[src/rtl/pwm_pkg.sv]
// Shared defaults, FSM state encodings and helpers for the PWM duty-cycle controller.
package pwm_pkg;

  localparam int DUTY_W       = 4;
  localparam int DUTY_MAX     = 10;
  localparam int DUTY_RST     = 5;
  localparam int DEB_CYCLES   = 8;
  localparam int REPEAT_DELAY = 500;
  localparam int REPEAT_RATE  = 100;

  function automatic int max_int(input int a, input int b);
    return (a > b) ? a : b;
  endfunction

  localparam int RPT_W = $clog2(max_int(REPEAT_DELAY, REPEAT_RATE) + 1);

  typedef logic [1:0] state_t;
  localparam state_t ST_IDLE     = 2'd0;
  localparam state_t ST_HOLD_INC = 2'd1;
  localparam state_t ST_HOLD_DEC = 2'd2;
  localparam state_t ST_BOTH     = 2'd3;

endpackage

[src/rtl/pwm_duty_ctrl_if.sv]
// Duty configuration bus from the controller to the PWM counter/comparator.
interface pwm_duty_ctrl_if #(parameter int DUTY_W = pwm_pkg::DUTY_W);
  logic [DUTY_W-1:0] duty;
  logic              duty_upd;
  logic              inled;
  logic              deled;
  logic              at_limit;

  modport master (output duty, duty_upd, inled, deled, at_limit);
  modport slave  (input  duty, duty_upd, inled, deled, at_limit);
endinterface

[src/rtl/pwm_duty_ctrl_btn_debounce.sv]
// Two-flop synchroniser plus level debouncer for one raw push-button pin.
module btn_debounce
  import pwm_pkg::*;
#(
  parameter int DEB_CYCLES = pwm_pkg::DEB_CYCLES
) (
  input  logic clk,
  input  logic reset,
  input  logic raw,
  output logic level
);

  localparam int CNT_W = $clog2(DEB_CYCLES + 1);
  localparam logic [CNT_W-1:0] CNT_LAST = CNT_W'(DEB_CYCLES - 1);

  logic             sync1;
  logic             sync2;
  logic [CNT_W-1:0] cnt;

  always_ff @(posedge clk) begin
    if (reset) begin
      sync1 <= 1'b0;
      sync2 <= 1'b0;
      cnt   <= '0;
      level <= 1'b0;
    end else begin
      sync1 <= raw;
      sync2 <= sync1;
      // any sample agreeing with the accepted level restarts the stability count
      if (sync2 == level) begin
        cnt <= '0;
      end else if (cnt == CNT_LAST) begin
        level <= ~level;
        cnt   <= '0;
      end else begin
        cnt <= cnt + 1'b1;
      end
    end
  end

endmodule

[src/rtl/pwm_duty_ctrl.sv]
// Button-driven saturating duty register with single-step and auto-repeat control.
//   state       | meaning
//   ST_IDLE     | no button held, waiting for a fresh press
//   ST_HOLD_INC | increment held, auto-repeat timer running
//   ST_HOLD_DEC | decrement held, auto-repeat timer running
//   ST_BOTH     | both buttons seen together, steps blocked until both released
module pwm_duty_ctrl
  import pwm_pkg::*;
#(
  parameter int DUTY_W       = pwm_pkg::DUTY_W,
  parameter int DUTY_MAX     = pwm_pkg::DUTY_MAX,
  parameter int DUTY_RST     = pwm_pkg::DUTY_RST,
  parameter int DEB_CYCLES   = pwm_pkg::DEB_CYCLES,
  parameter int REPEAT_DELAY = pwm_pkg::REPEAT_DELAY,
  parameter int REPEAT_RATE  = pwm_pkg::REPEAT_RATE
) (
  input  logic clk,
  input  logic reset,
  input  logic btn_incrPWM,
  input  logic btn_decrPWM,
  pwm_duty_ctrl_if.master bus
);

  localparam int CTR_W = $clog2(max_int(REPEAT_DELAY, REPEAT_RATE) + 1);
  localparam logic [CTR_W-1:0]  RPT_DELAY = CTR_W'(REPEAT_DELAY);
  localparam logic [CTR_W-1:0]  RPT_RATE  = CTR_W'(REPEAT_RATE);
  localparam logic [DUTY_W-1:0] D_MAX     = DUTY_W'(DUTY_MAX);
  localparam logic [DUTY_W-1:0] D_RST     = DUTY_W'(DUTY_RST);

  logic db_inc;
  logic db_dec;
  logic db_inc_q;
  logic db_dec_q;
  logic rise_inc;
  logic rise_dec;

  state_t            state;
  state_t            state_nxt;
  logic [CTR_W-1:0]  rpt;
  logic [CTR_W-1:0]  rpt_nxt;
  logic              step_inc;
  logic              step_dec;
  logic              inc_ok;
  logic              dec_ok;
  logic [DUTY_W-1:0] duty_r;
  logic              inc_hit;
  logic              dec_hit;
  logic              inled_r;
  logic              deled_r;

  btn_debounce #(.DEB_CYCLES(DEB_CYCLES)) u_deb_inc (
    .clk   (clk),
    .reset (reset),
    .raw   (btn_incrPWM),
    .level (db_inc)
  );

  btn_debounce #(.DEB_CYCLES(DEB_CYCLES)) u_deb_dec (
    .clk   (clk),
    .reset (reset),
    .raw   (btn_decrPWM),
    .level (db_dec)
  );

  assign rise_inc = db_inc & ~db_inc_q;
  assign rise_dec = db_dec & ~db_dec_q;

  // Terminal count is 1 so repeat steps land exactly DELAY/RATE cycles apart.
  always_comb begin
    state_nxt = state;
    rpt_nxt   = rpt;
    step_inc  = 1'b0;
    step_dec  = 1'b0;
    case (state)
      ST_IDLE: begin
        if (db_inc && db_dec) begin
          state_nxt = ST_BOTH;
        end else if (rise_inc) begin
          step_inc  = 1'b1;
          rpt_nxt   = RPT_DELAY;
          state_nxt = ST_HOLD_INC;
        end else if (rise_dec) begin
          step_dec  = 1'b1;
          rpt_nxt   = RPT_DELAY;
          state_nxt = ST_HOLD_DEC;
        end
      end
      ST_HOLD_INC: begin
        if (!db_inc) begin
          state_nxt = ST_IDLE;
          rpt_nxt   = '0;
        end else if (db_dec) begin
          state_nxt = ST_BOTH;
          rpt_nxt   = '0;
        end else if (rpt <= CTR_W'(1)) begin
          step_inc = 1'b1;
          rpt_nxt  = RPT_RATE;
        end else begin
          rpt_nxt = rpt - 1'b1;
        end
      end
      ST_HOLD_DEC: begin
        if (!db_dec) begin
          state_nxt = ST_IDLE;
          rpt_nxt   = '0;
        end else if (db_inc) begin
          state_nxt = ST_BOTH;
          rpt_nxt   = '0;
        end else if (rpt <= CTR_W'(1)) begin
          step_dec = 1'b1;
          rpt_nxt  = RPT_RATE;
        end else begin
          rpt_nxt = rpt - 1'b1;
        end
      end
      default: begin
        if (!db_inc && !db_dec) begin
          state_nxt = ST_IDLE;
        end
      end
    endcase
  end

  // Saturated steps keep FSM timing but leave duty and the pulses untouched.
  assign inc_ok = step_inc && (duty_r != D_MAX);
  assign dec_ok = step_dec && (duty_r != '0);

  always_ff @(posedge clk) begin
    if (reset) begin
      db_inc_q <= 1'b0;
      db_dec_q <= 1'b0;
      state    <= ST_IDLE;
      rpt      <= '0;
      duty_r   <= D_RST;
      inc_hit  <= 1'b0;
      dec_hit  <= 1'b0;
      inled_r  <= 1'b0;
      deled_r  <= 1'b0;
    end else begin
      db_inc_q <= db_inc;
      db_dec_q <= db_dec;
      state    <= state_nxt;
      rpt      <= rpt_nxt;
      if (inc_ok) begin
        duty_r <= duty_r + 1'b1;
      end else if (dec_ok) begin
        duty_r <= duty_r - 1'b1;
      end
      inc_hit <= inc_ok;
      dec_hit <= dec_ok;
      inled_r <= inc_hit;
      deled_r <= dec_hit;
    end
  end

  assign bus.duty     = duty_r;
  assign bus.inled    = inled_r;
  assign bus.deled    = deled_r;
  assign bus.duty_upd = inled_r | deled_r;
  assign bus.at_limit = (duty_r == '0) || (duty_r == D_MAX);

endmodule

[src/flat_wrapper.sv]
// flat-port wrapper written by rule: the top's interface ports become plain ports
module pwm_duty_ctrl_flat import pwm_pkg::*;
#(
  parameter int DUTY_W       = pwm_pkg::DUTY_W,
  parameter int DUTY_MAX     = pwm_pkg::DUTY_MAX,
  parameter int DUTY_RST     = pwm_pkg::DUTY_RST,
  parameter int DEB_CYCLES   = pwm_pkg::DEB_CYCLES,
  parameter int REPEAT_DELAY = pwm_pkg::REPEAT_DELAY,
  parameter int REPEAT_RATE  = pwm_pkg::REPEAT_RATE
)
  (clk, reset, btn_incrPWM, btn_decrPWM, bus_duty, bus_duty_upd, bus_inled, bus_deled, bus_at_limit);
  pwm_duty_ctrl_if #(.DUTY_W(DUTY_W)) bus_i ();
  input  logic clk;
  input  logic reset;
  input  logic btn_incrPWM;
  input  logic btn_decrPWM;
  output wire logic [$bits(bus_i.duty)-1:0] bus_duty;
  output wire logic [$bits(bus_i.duty_upd)-1:0] bus_duty_upd;
  output wire logic [$bits(bus_i.inled)-1:0] bus_inled;
  output wire logic [$bits(bus_i.deled)-1:0] bus_deled;
  output wire logic [$bits(bus_i.at_limit)-1:0] bus_at_limit;
  assign bus_duty = bus_i.duty;
  assign bus_duty_upd = bus_i.duty_upd;
  assign bus_inled = bus_i.inled;
  assign bus_deled = bus_i.deled;
  assign bus_at_limit = bus_i.at_limit;
  pwm_duty_ctrl #(.DUTY_W(DUTY_W), .DUTY_MAX(DUTY_MAX), .DUTY_RST(DUTY_RST), .DEB_CYCLES(DEB_CYCLES), .REPEAT_DELAY(REPEAT_DELAY), .REPEAT_RATE(REPEAT_RATE)) u_core (.clk(clk), .reset(reset), .btn_incrPWM(btn_incrPWM), .btn_decrPWM(btn_decrPWM), .bus(bus_i));
endmodule
[config.mk]
export PLATFORM = asap7
export DESIGN_NAME = pwm_duty_ctrl_flat
export DESIGN_NICKNAME = d
export VERILOG_FILES = /design/src/rtl/pwm_pkg.sv /design/src/rtl/pwm_duty_ctrl_if.sv /design/src/rtl/pwm_duty_ctrl_btn_debounce.sv /design/src/rtl/pwm_duty_ctrl.sv /design/src/flat_wrapper.sv
export SDC_FILE = /design/constraint.sdc
export NUM_CORES = 1
export LEC_CHECK = 0
export BUFFER_PORTS_ARGS = -buffer_cell BUFx4_ASAP7_75t_R
export CAP_MARGIN = 20
export CORE_MARGIN = 1
export CORE_UTILIZATION = 40
export CORNER = WC
export CTS_CLUSTER_DIAMETER = 50
export CTS_CLUSTER_SIZE = 8
export DETAILED_ROUTE_END_ITERATION = 8
export HOLD_SLACK_MARGIN = 2.0
export PLACE_DENSITY = 0.66
export SKIP_CTS_REPAIR_TIMING = 1
export SYNTH_ARGS = -nofsm -noshare
export SYNTH_HDL_FRONTEND = slang
export SYNTH_SLANG_ARGS = --single-unit
[constraint.sdc]
# times in ps, capacitances in fF
create_clock -name clk -period 401 [get_ports clk]
set_input_delay 80.2 -clock clk [delete_from_list [all_inputs] [get_ports clk]]
set_output_delay 80.2 -clock clk [all_outputs]
set_load 0.5 [all_outputs]
==> results.tsv, run 1 <==
stage	metric	value	unit
critical_path	timing.rr.start	u_core.rpt[7]	
clock_network	cts_tree	done	
routing	ant_nets	0	
floorplan	ios	12	
logic_synthesis	synthesis.nets	201	
outcome	status	complete, but fails checks	
timing	finalSetupViolations	2	
placed_design	place_inst	282	
pwr	p_sw_frac	0.3317	
pwr	p_switching	104.5	uW
pwr	seqPwrFrac	0.325	
floorplan	start_util	0.4104	
layout	finalNonFillerCells	292	
clock_network	clkTransAtPathRegs	52	ps
routing	drt-total-wl	435	um
routing	wire_per_inst	1.490	um
pwr	p_leak	426.2	nW
routing	wl_m4	30	um
critical_path	reg2reg_depth	9	
clock_network	clk_latency	78	ps
flow_run	maxCapViolCount	0	
placed_design	io_buffers	11	
timing	fin_crit_sh	1.037	
clock_network	cts.path.max_buffers	2	
floorplan	coreArea	66.05	sq um
layout	area_growth_syn_to_layout	17.48	%
logic_synthesis	yosys_warnings	1	
global_route	grtUsageTotal	0.05630	
critical_path	crit_end	u_core.bus.duty[2]	
timing	rsz0062_at_grt	yes	
critical_path	start_kind	flip-flop	
timing	fin_ws	-14.73	ps
layout	antenna_cells	0	
routing	drcViolationCount	0	
critical_path	reg2reg_slack	-15	ps
timing	finalWorstPathRequiredPeriod	415.7	ps
pwr	p_total	315.0	uW
critical_path	critical_path_required	483	ps
routing	drt_iter0_drc	50	
layout	final_cell_area	31.84	sq um
timing	skew	7.916	ps
routing	firstDrtPassIters	2	
clock_network	htree_levels	2	
floorplan	rows	30	
routing	via_count	1834	
critical_path	worstSetupEndpointType	flip-flop	
logic_synthesis	synth_seq_cells	35	
critical_path	r2r_end	u_core.bus.duty[2]	
global_route	gr-total-overflow	0	
clock_network	cts_inserted_buffers	5	
placed_design	place_congestion	0.5466	
timing	fmax	2.405	GHz
logic_synthesis	synth_ff_type	DFFHQNx1	
critical_path	crit_start	u_core.rpt[7]	
logic_synthesis	syn_area	27.10	sq um
logic_synthesis	syn_inst	196	
logic_synthesis	ys_async_sr_fraction	0	
global_route	grt_max_degree	22	
timing	slew_violations	0	
timing	relSlewSlack	0.4826	
layout	layout_common_cells	DFFHQNx1 (35), BUFx2 (32), AND3x1 (19)	
clock_network	clk_root_buffer_cell	BUFx2	
pwr	clkPwrFrac	0.213	
pwr	powerDensity	9892	nW/um^2
clock_network	cts_sinks	35	
outcome	violations	setup timing	
routing	viasPerCell	6.281	
layout	final_common_cell	DFFHQNx1	
timing	worst_pin_slew	165.6	ps
layout	drive_above_1_share	0.3793	
global_route	grt_pass1_wl	738	um
global_route	grt_pass1_vias	1664	
logic_synthesis	ys_seq_area_frac	0.3765	
pwr	vdd_ir_drop_max	2.471	mV
timing	timing.final.hold_violations	0	
placed_design	placed_cell_area	30.57	sq um
layout	final_nets	236	
critical_path	worstPathArrival	498	ps
pwr	p_comb_frac	0.462	
logic_synthesis	syn_area_per_cell	0.1383	sq um
layout	fill_cells	345	
layout	utilization	0.4821	
hold_path	min_path_type	in2reg	
routing	wl_m3	221	um
timing	finalSetupTns	-16.53	ps
floorplan	die_x	10.23	um
floorplan	die_h	10.23	um
critical_path	path_class	reg2reg	
logic_synthesis	yosysUniqueCellTypes	39	
placed_design	hpwlAfterDp	327.8	um
pwr	p_int	210.1	uW
floorplan	die_area	104.7	sq um
critical_path	path_max_fanout	2	
routing	wl_m2	176	um
synth_stat cells (2+ instances only):
| cell | instances | area [sq um] |
|---|---|---|
| AND2x2 | 10 | 0.8748 |
| AND3x1 | 20 | 1.750 |
| AND4x1 | 4 | 0.4082 |
| AND5x1 | 3 | 0.3499 |
| AO21x1 | 9 | 0.7873 |
| AO221x1 | 2 | 0.2916 |
| AO32x1 | 2 | 0.2333 |
| AOI211x1 | 2 | 0.3499 |
| AOI21x1 | 5 | 0.5832 |
| AOI221x1 | 3 | 0.6124 |
| BUFx12f | 2 | 0.5249 |
| BUFx2 | 7 | 0.5103 |
| BUFx6f | 2 | 0.2916 |
| DFFHQNx1 | 35 | 10.21 |
| INVx1 | 15 | 0.6561 |
| INVx2 | 2 | 0.1166 |
| NAND2x1 | 7 | 0.6124 |
| NOR2x1 | 13 | 1.137 |
| OA211x2 | 4 | 0.4666 |
| OA21x2 | 4 | 0.4082 |
| OAI21x1 | 10 | 1.166 |
| OAI22x1 | 2 | 0.2916 |
| OR3x1 | 9 | 0.7873 |
| XNOR2x2 | 2 | 0.3208 |
| XOR2x2 | 8 | 1.283 |
per-stage QoR:
stage                     worst slack (ps)  hold slack (ps)
final                               -14.73            36.20
after global routing                -26.36            28.76
after CTS                           -20.02            33.76
after detailed placement            -13.34            72.08
after global placement              -6.734            71.72
after floorplan                     -38.78            71.70
per-layer routing:
layer	GRT usage	vias up	part of all wire
M7	0	-	0
M4	0.02204	11	0.069
M5	0.01418	0	0.016
M6	0	0	0
M3	0.1140	63	0.51
M2	0.1229	1008	0.40
M1	-	752	-
cell families (layout without fill, tap and decap cells):
family,after synthesis,after routing,share of synthesized area
buffers and inverters,30,66,0.08338
DFF,35,35,0.3765
and+or+nand+nor,72,72,0.2496
adders and majority gates,1,1,0.007531
xor gates and xnor gates,10,10,0.05917
AOI/OAI and AO/OA,48,48,0.2238
worst max-delay path: stages, from the launching register on:
cell,delay [ps]
DFFHQNx1,88
AND5x1,71
AO31x2,40
AND3x4,44
INVx3,12
FAx1,37
INVx1,21
AND4x1,32
OR3x1,44
AO21x1,32
area by class of cell:
cell class / instances / area, sq um / area share
clock buffers: 8 / 1.079 / 0.03388
inverters: 18 / 0.8602 / 0.02701
repair buffers: 40 / 3.295 / 0.1035
flip-flops and latches: 35 / 10.21 / 0.3205
well taps: 60 / 1.750 / 0.05495
multi-input cells: 131 / 14.65 / 0.4602
worst min-delay path by stage:
stage | startpoint | to | slack [ps] | cells past startpoint
final | btn_decrPWM | u_core.u_deb_dec.sync1 | 36 | 2
after detailed placement | u_core.inc_hit | u_core.bus.inled | 72 | 1
after global placement | u_core.u_deb_dec.sync1 | u_core.u_deb_dec.sync2 | 72 | 1
after global routing | btn_decrPWM | u_core.u_deb_dec.sync1 | 29 | 2
after CTS | btn_decrPWM | u_core.u_deb_dec.sync1 | 34 | 2
after floorplan | u_core.dec_hit | u_core.bus.deled | 72 | 1
state kept, by name, indices dropped and copies added, names as in the netlist:
signal and count:
u_core.u_deb_dec.cnt 4, u_core.state 2, u_core.inc_hit 1, u_core.bus.deled 1
u_core.dec_hit 1, u_core.u_deb_inc.sync2 1, u_core.u_deb_dec.sync2 1, u_core.u_deb_dec.sync1 1
u_core.rpt 9, u_core.db_dec_q 1, u_core.bus.duty 4, u_core.db_inc_q 1
u_core.u_deb_inc.sync1 1, u_core.u_deb_inc.level 1, u_core.u_deb_dec.level 1, u_core.u_deb_inc.cnt 4
u_core.bus.inled 1
power groups by stage:
stage / Sequential [mW] / Combinational [mW] / Clock, mW
5_1_grt: 0.103 / 0.151 / 0.0705
4_1_cts: 0.102 / 0.145 / 0.0683
3_3_place_gp: 0.106 / 0.144 / 0
2_1_floorplan: 0.111 / 0.123 / 0
6_report: 0.102 / 0.145 / 0.0670
3_5_place_dp: 0.106 / 0.145 / 0
Note: power is estimated with default switching activity, not from simulation.
==> inputs of run 2 (changes only) <==
PLACE_DENSITY = 0.64   (was 0.66)
clock period = 430 ps   (was 401 ps; I/O delays follow)
==> results.tsv, run 2 (same netlist as run 1, synthesis figures left out) <==
stage	metric	value	unit	change
layout	final_nets	229		-3.0%
clock_network	cts_inserted_buffers	5		unchanged
critical_path	crit_chain	AND2x2 -> AO31x2 -> AND3x4 -> INVx3 -> FAx1 -> INVx1 -> AND4x1 -> OR3x1 -> AO21x1		
routing	via_count	1796		-2.1%
routing	firstDrtPassIters	4		+2
hold_path	min_path_type	in2reg		
critical_path	critPathMaxStageDelay	109	ps	+21 ps
global_route	grt_pass1_wl	733	um	-0.68%
clock_network	cts_sinks	35		unchanged
floorplan	start_util	0.4104		unchanged
routing	wire_per_inst	1.498	um	+0.57%
timing	fmax	2.359	GHz	-1.9%
routing	ant_nets	0		unchanged
clock_network	htree_levels	2		unchanged
critical_path	path_class	reg2reg		
layout	finalNonFillerCells	285		-2.4%
clock_network	clk_root_buffer_cell	BUFx2		
critical_path	path_max_fanout	4		+2
routing	viasPerCell	6.302		+0.33%
pwr	vdd_ir_drop_max	2.279	mV	-7.8%
critical_path	critical_path_required	488	ps	+5 ps
floorplan	coreArea	66.05	sq um	unchanged
placed_design	hpwlAfterDp	321.3	um	-2.0%
critical_path	slowest_stage	DFFHQNx1		
layout	largest_register_ff_count	9		unchanged
timing	finalWorstPathRequiredPeriod	423.9	ps	+8.141 ps
critical_path	worstPathArrival	482	ps	-16 ps
placed_design	io_buffers	11		unchanged
layout	utilization	0.4682		-0.01391
global_route	grt_pass1_vias	1653		-0.66%
timing	skew	9.204	ps	+1.288 ps
pwr	p_leak	404.2	nW	-5.2%
layout	area_growth_syn_to_layout	14.09	%	
timing	relSlewSlack	0.4534		-0.02917
routing	drcViolationCount	0		unchanged
placed_design	place_inst	276		-2.1%
clock_network	cts.path.max_buffers	2		unchanged
global_route	busiest_layer	M2		
global_route	gr-usage-m2	0.1323		+0.009472
global_route	grt_max_degree	22		unchanged
clock_network	cts_tree	done		
placed_design	place_congestion	0.5657		+3.5%
placed_design	placed_cell_area	30.11	sq um	-1.5%
flow_run	maxCapViolCount	0		unchanged
pwr	powerDensity	8876	nW/um^2	-10%
floorplan	rows	30		unchanged
layout	top_register	u_core.rpt		
placed_design	dp_slack	11.23	ps	+24.57 ps
floorplan	die_x	10.23	um	unchanged
timing	rsz0062_at_grt	yes		
layout	layout_common_cells	DFFHQNx1 (35), BUFx2 (27), AND3x1 (20)		
layout	final_common_cell	DFFHQNx1		
global_route	gr-total-overflow	0		unchanged
layout	multi_input_area	14.64	sq um	about the same
routing	drt-total-wl	427	um	-1.8%
layout	antenna_cells	0		unchanged
timing	finalSetupViolations	0		-2
routing	drt_iter0_drc	71		+42%
floorplan	die_area	104.7	sq um	unchanged
clock_network	clk_latency	80	ps	about the same
clock_network	clkTransAtPathRegs	58	ps	+6 ps
global_route	grtUsageTotal	0.05602		-0.0002782
floorplan	die_h	10.23	um	unchanged
timing	timing.final.hold_violations	0		unchanged
timing	slew_violations	0		unchanged
timing	fin_crit_sh	0.9858		-0.05099
global_route	m4_usage	0.02043		-0.001603
outcome	status	complete, no violations		
floorplan	ios	12		unchanged
timing	fin_ws	6.125	ps	+20.86 ps
global_route	grtUsagem3	0.1047		-0.009242
layout	fill_cells	332		-3.8%
critical_path	start_kind	flip-flop		
layout	drive_above_1_share	0.3556		-0.02375
layout	final_cell_area	30.92	sq um	-2.9%
layout	regArea	10.21	sq um	unchanged
timing	worst_pin_slew	174.9	ps	+9.334 ps
critical_path	worstSetupEndpointType	flip-flop		
timing	finalSetupTns	0	ps	+16.53 ps
[run 2: cell count changes in the layout (fill, tap and decap cells not counted), sizes merged]
cell and change:
BUF -9, INV +2
[run 2: stage by stage]
step	power [mW]	hold slack, ps
floorplan	0.2182	71.70
detailed placement	0.2315	72.06
global route	0.2847	31.83
global placement	0.2316	71.95
CTS	0.2754	37.27
finish	0.2745	40.13
[run 2: final timing paths]
path / to / cells after the start / slack [ps] / start
max: u_core.bus.duty[2] / 9 / 6 / u_core.state[0]
min: u_core.u_deb_dec.sync1 / 2 / 40 / btn_decrPWM
max reg2reg: u_core.bus.duty[2] / 9 / 6 / u_core.state[0]
min reg2reg: u_core.bus.deled / 1 / 71 / u_core.dec_hit
[run 2: worst max-delay path: cells and delay by family, from the launching register on]
| family | cells | cell delay [ps] |
|---|---|---|
| buf+inv | 2 | 34 |
| compound gates | 2 | 59 |
| flops | 1 | 109 |
| simple gates | 4 | 170 |
| fa+ha+maj | 1 | 28 |
[run 2: cell type report]
class | count | share of cell area
multi-input cells | 131 | 0.4734
flip-flops and latches | 35 | 0.3300
repair buffers | 33 | 0.08817
well taps | 60 | 0.05658
inverters | 18 | 0.02782
clock buffers | 6 | 0.01839
clock inverters | 2 | 0.005658
[run 2: per-layer routing]
layer,routed length [um],vias to the layer above,part of all wire
M1,-,738,-
M2,180,969,0.42
M3,200,75,0.47
M4,37,14,0.087
M5,9,0,0.021
M6,0,0,0
M7,0,-,0
[run 2: report_power, final]
group          leakage [nW]  total [mW]  switching [mW]  internal, mW
sequential             92.1      0.0959         0.00465        0.0911
clock                  11.8      0.0460          0.0270        0.0190
combinational           300       0.133          0.0665        0.0658
total                   404       0.274          0.0981         0.176
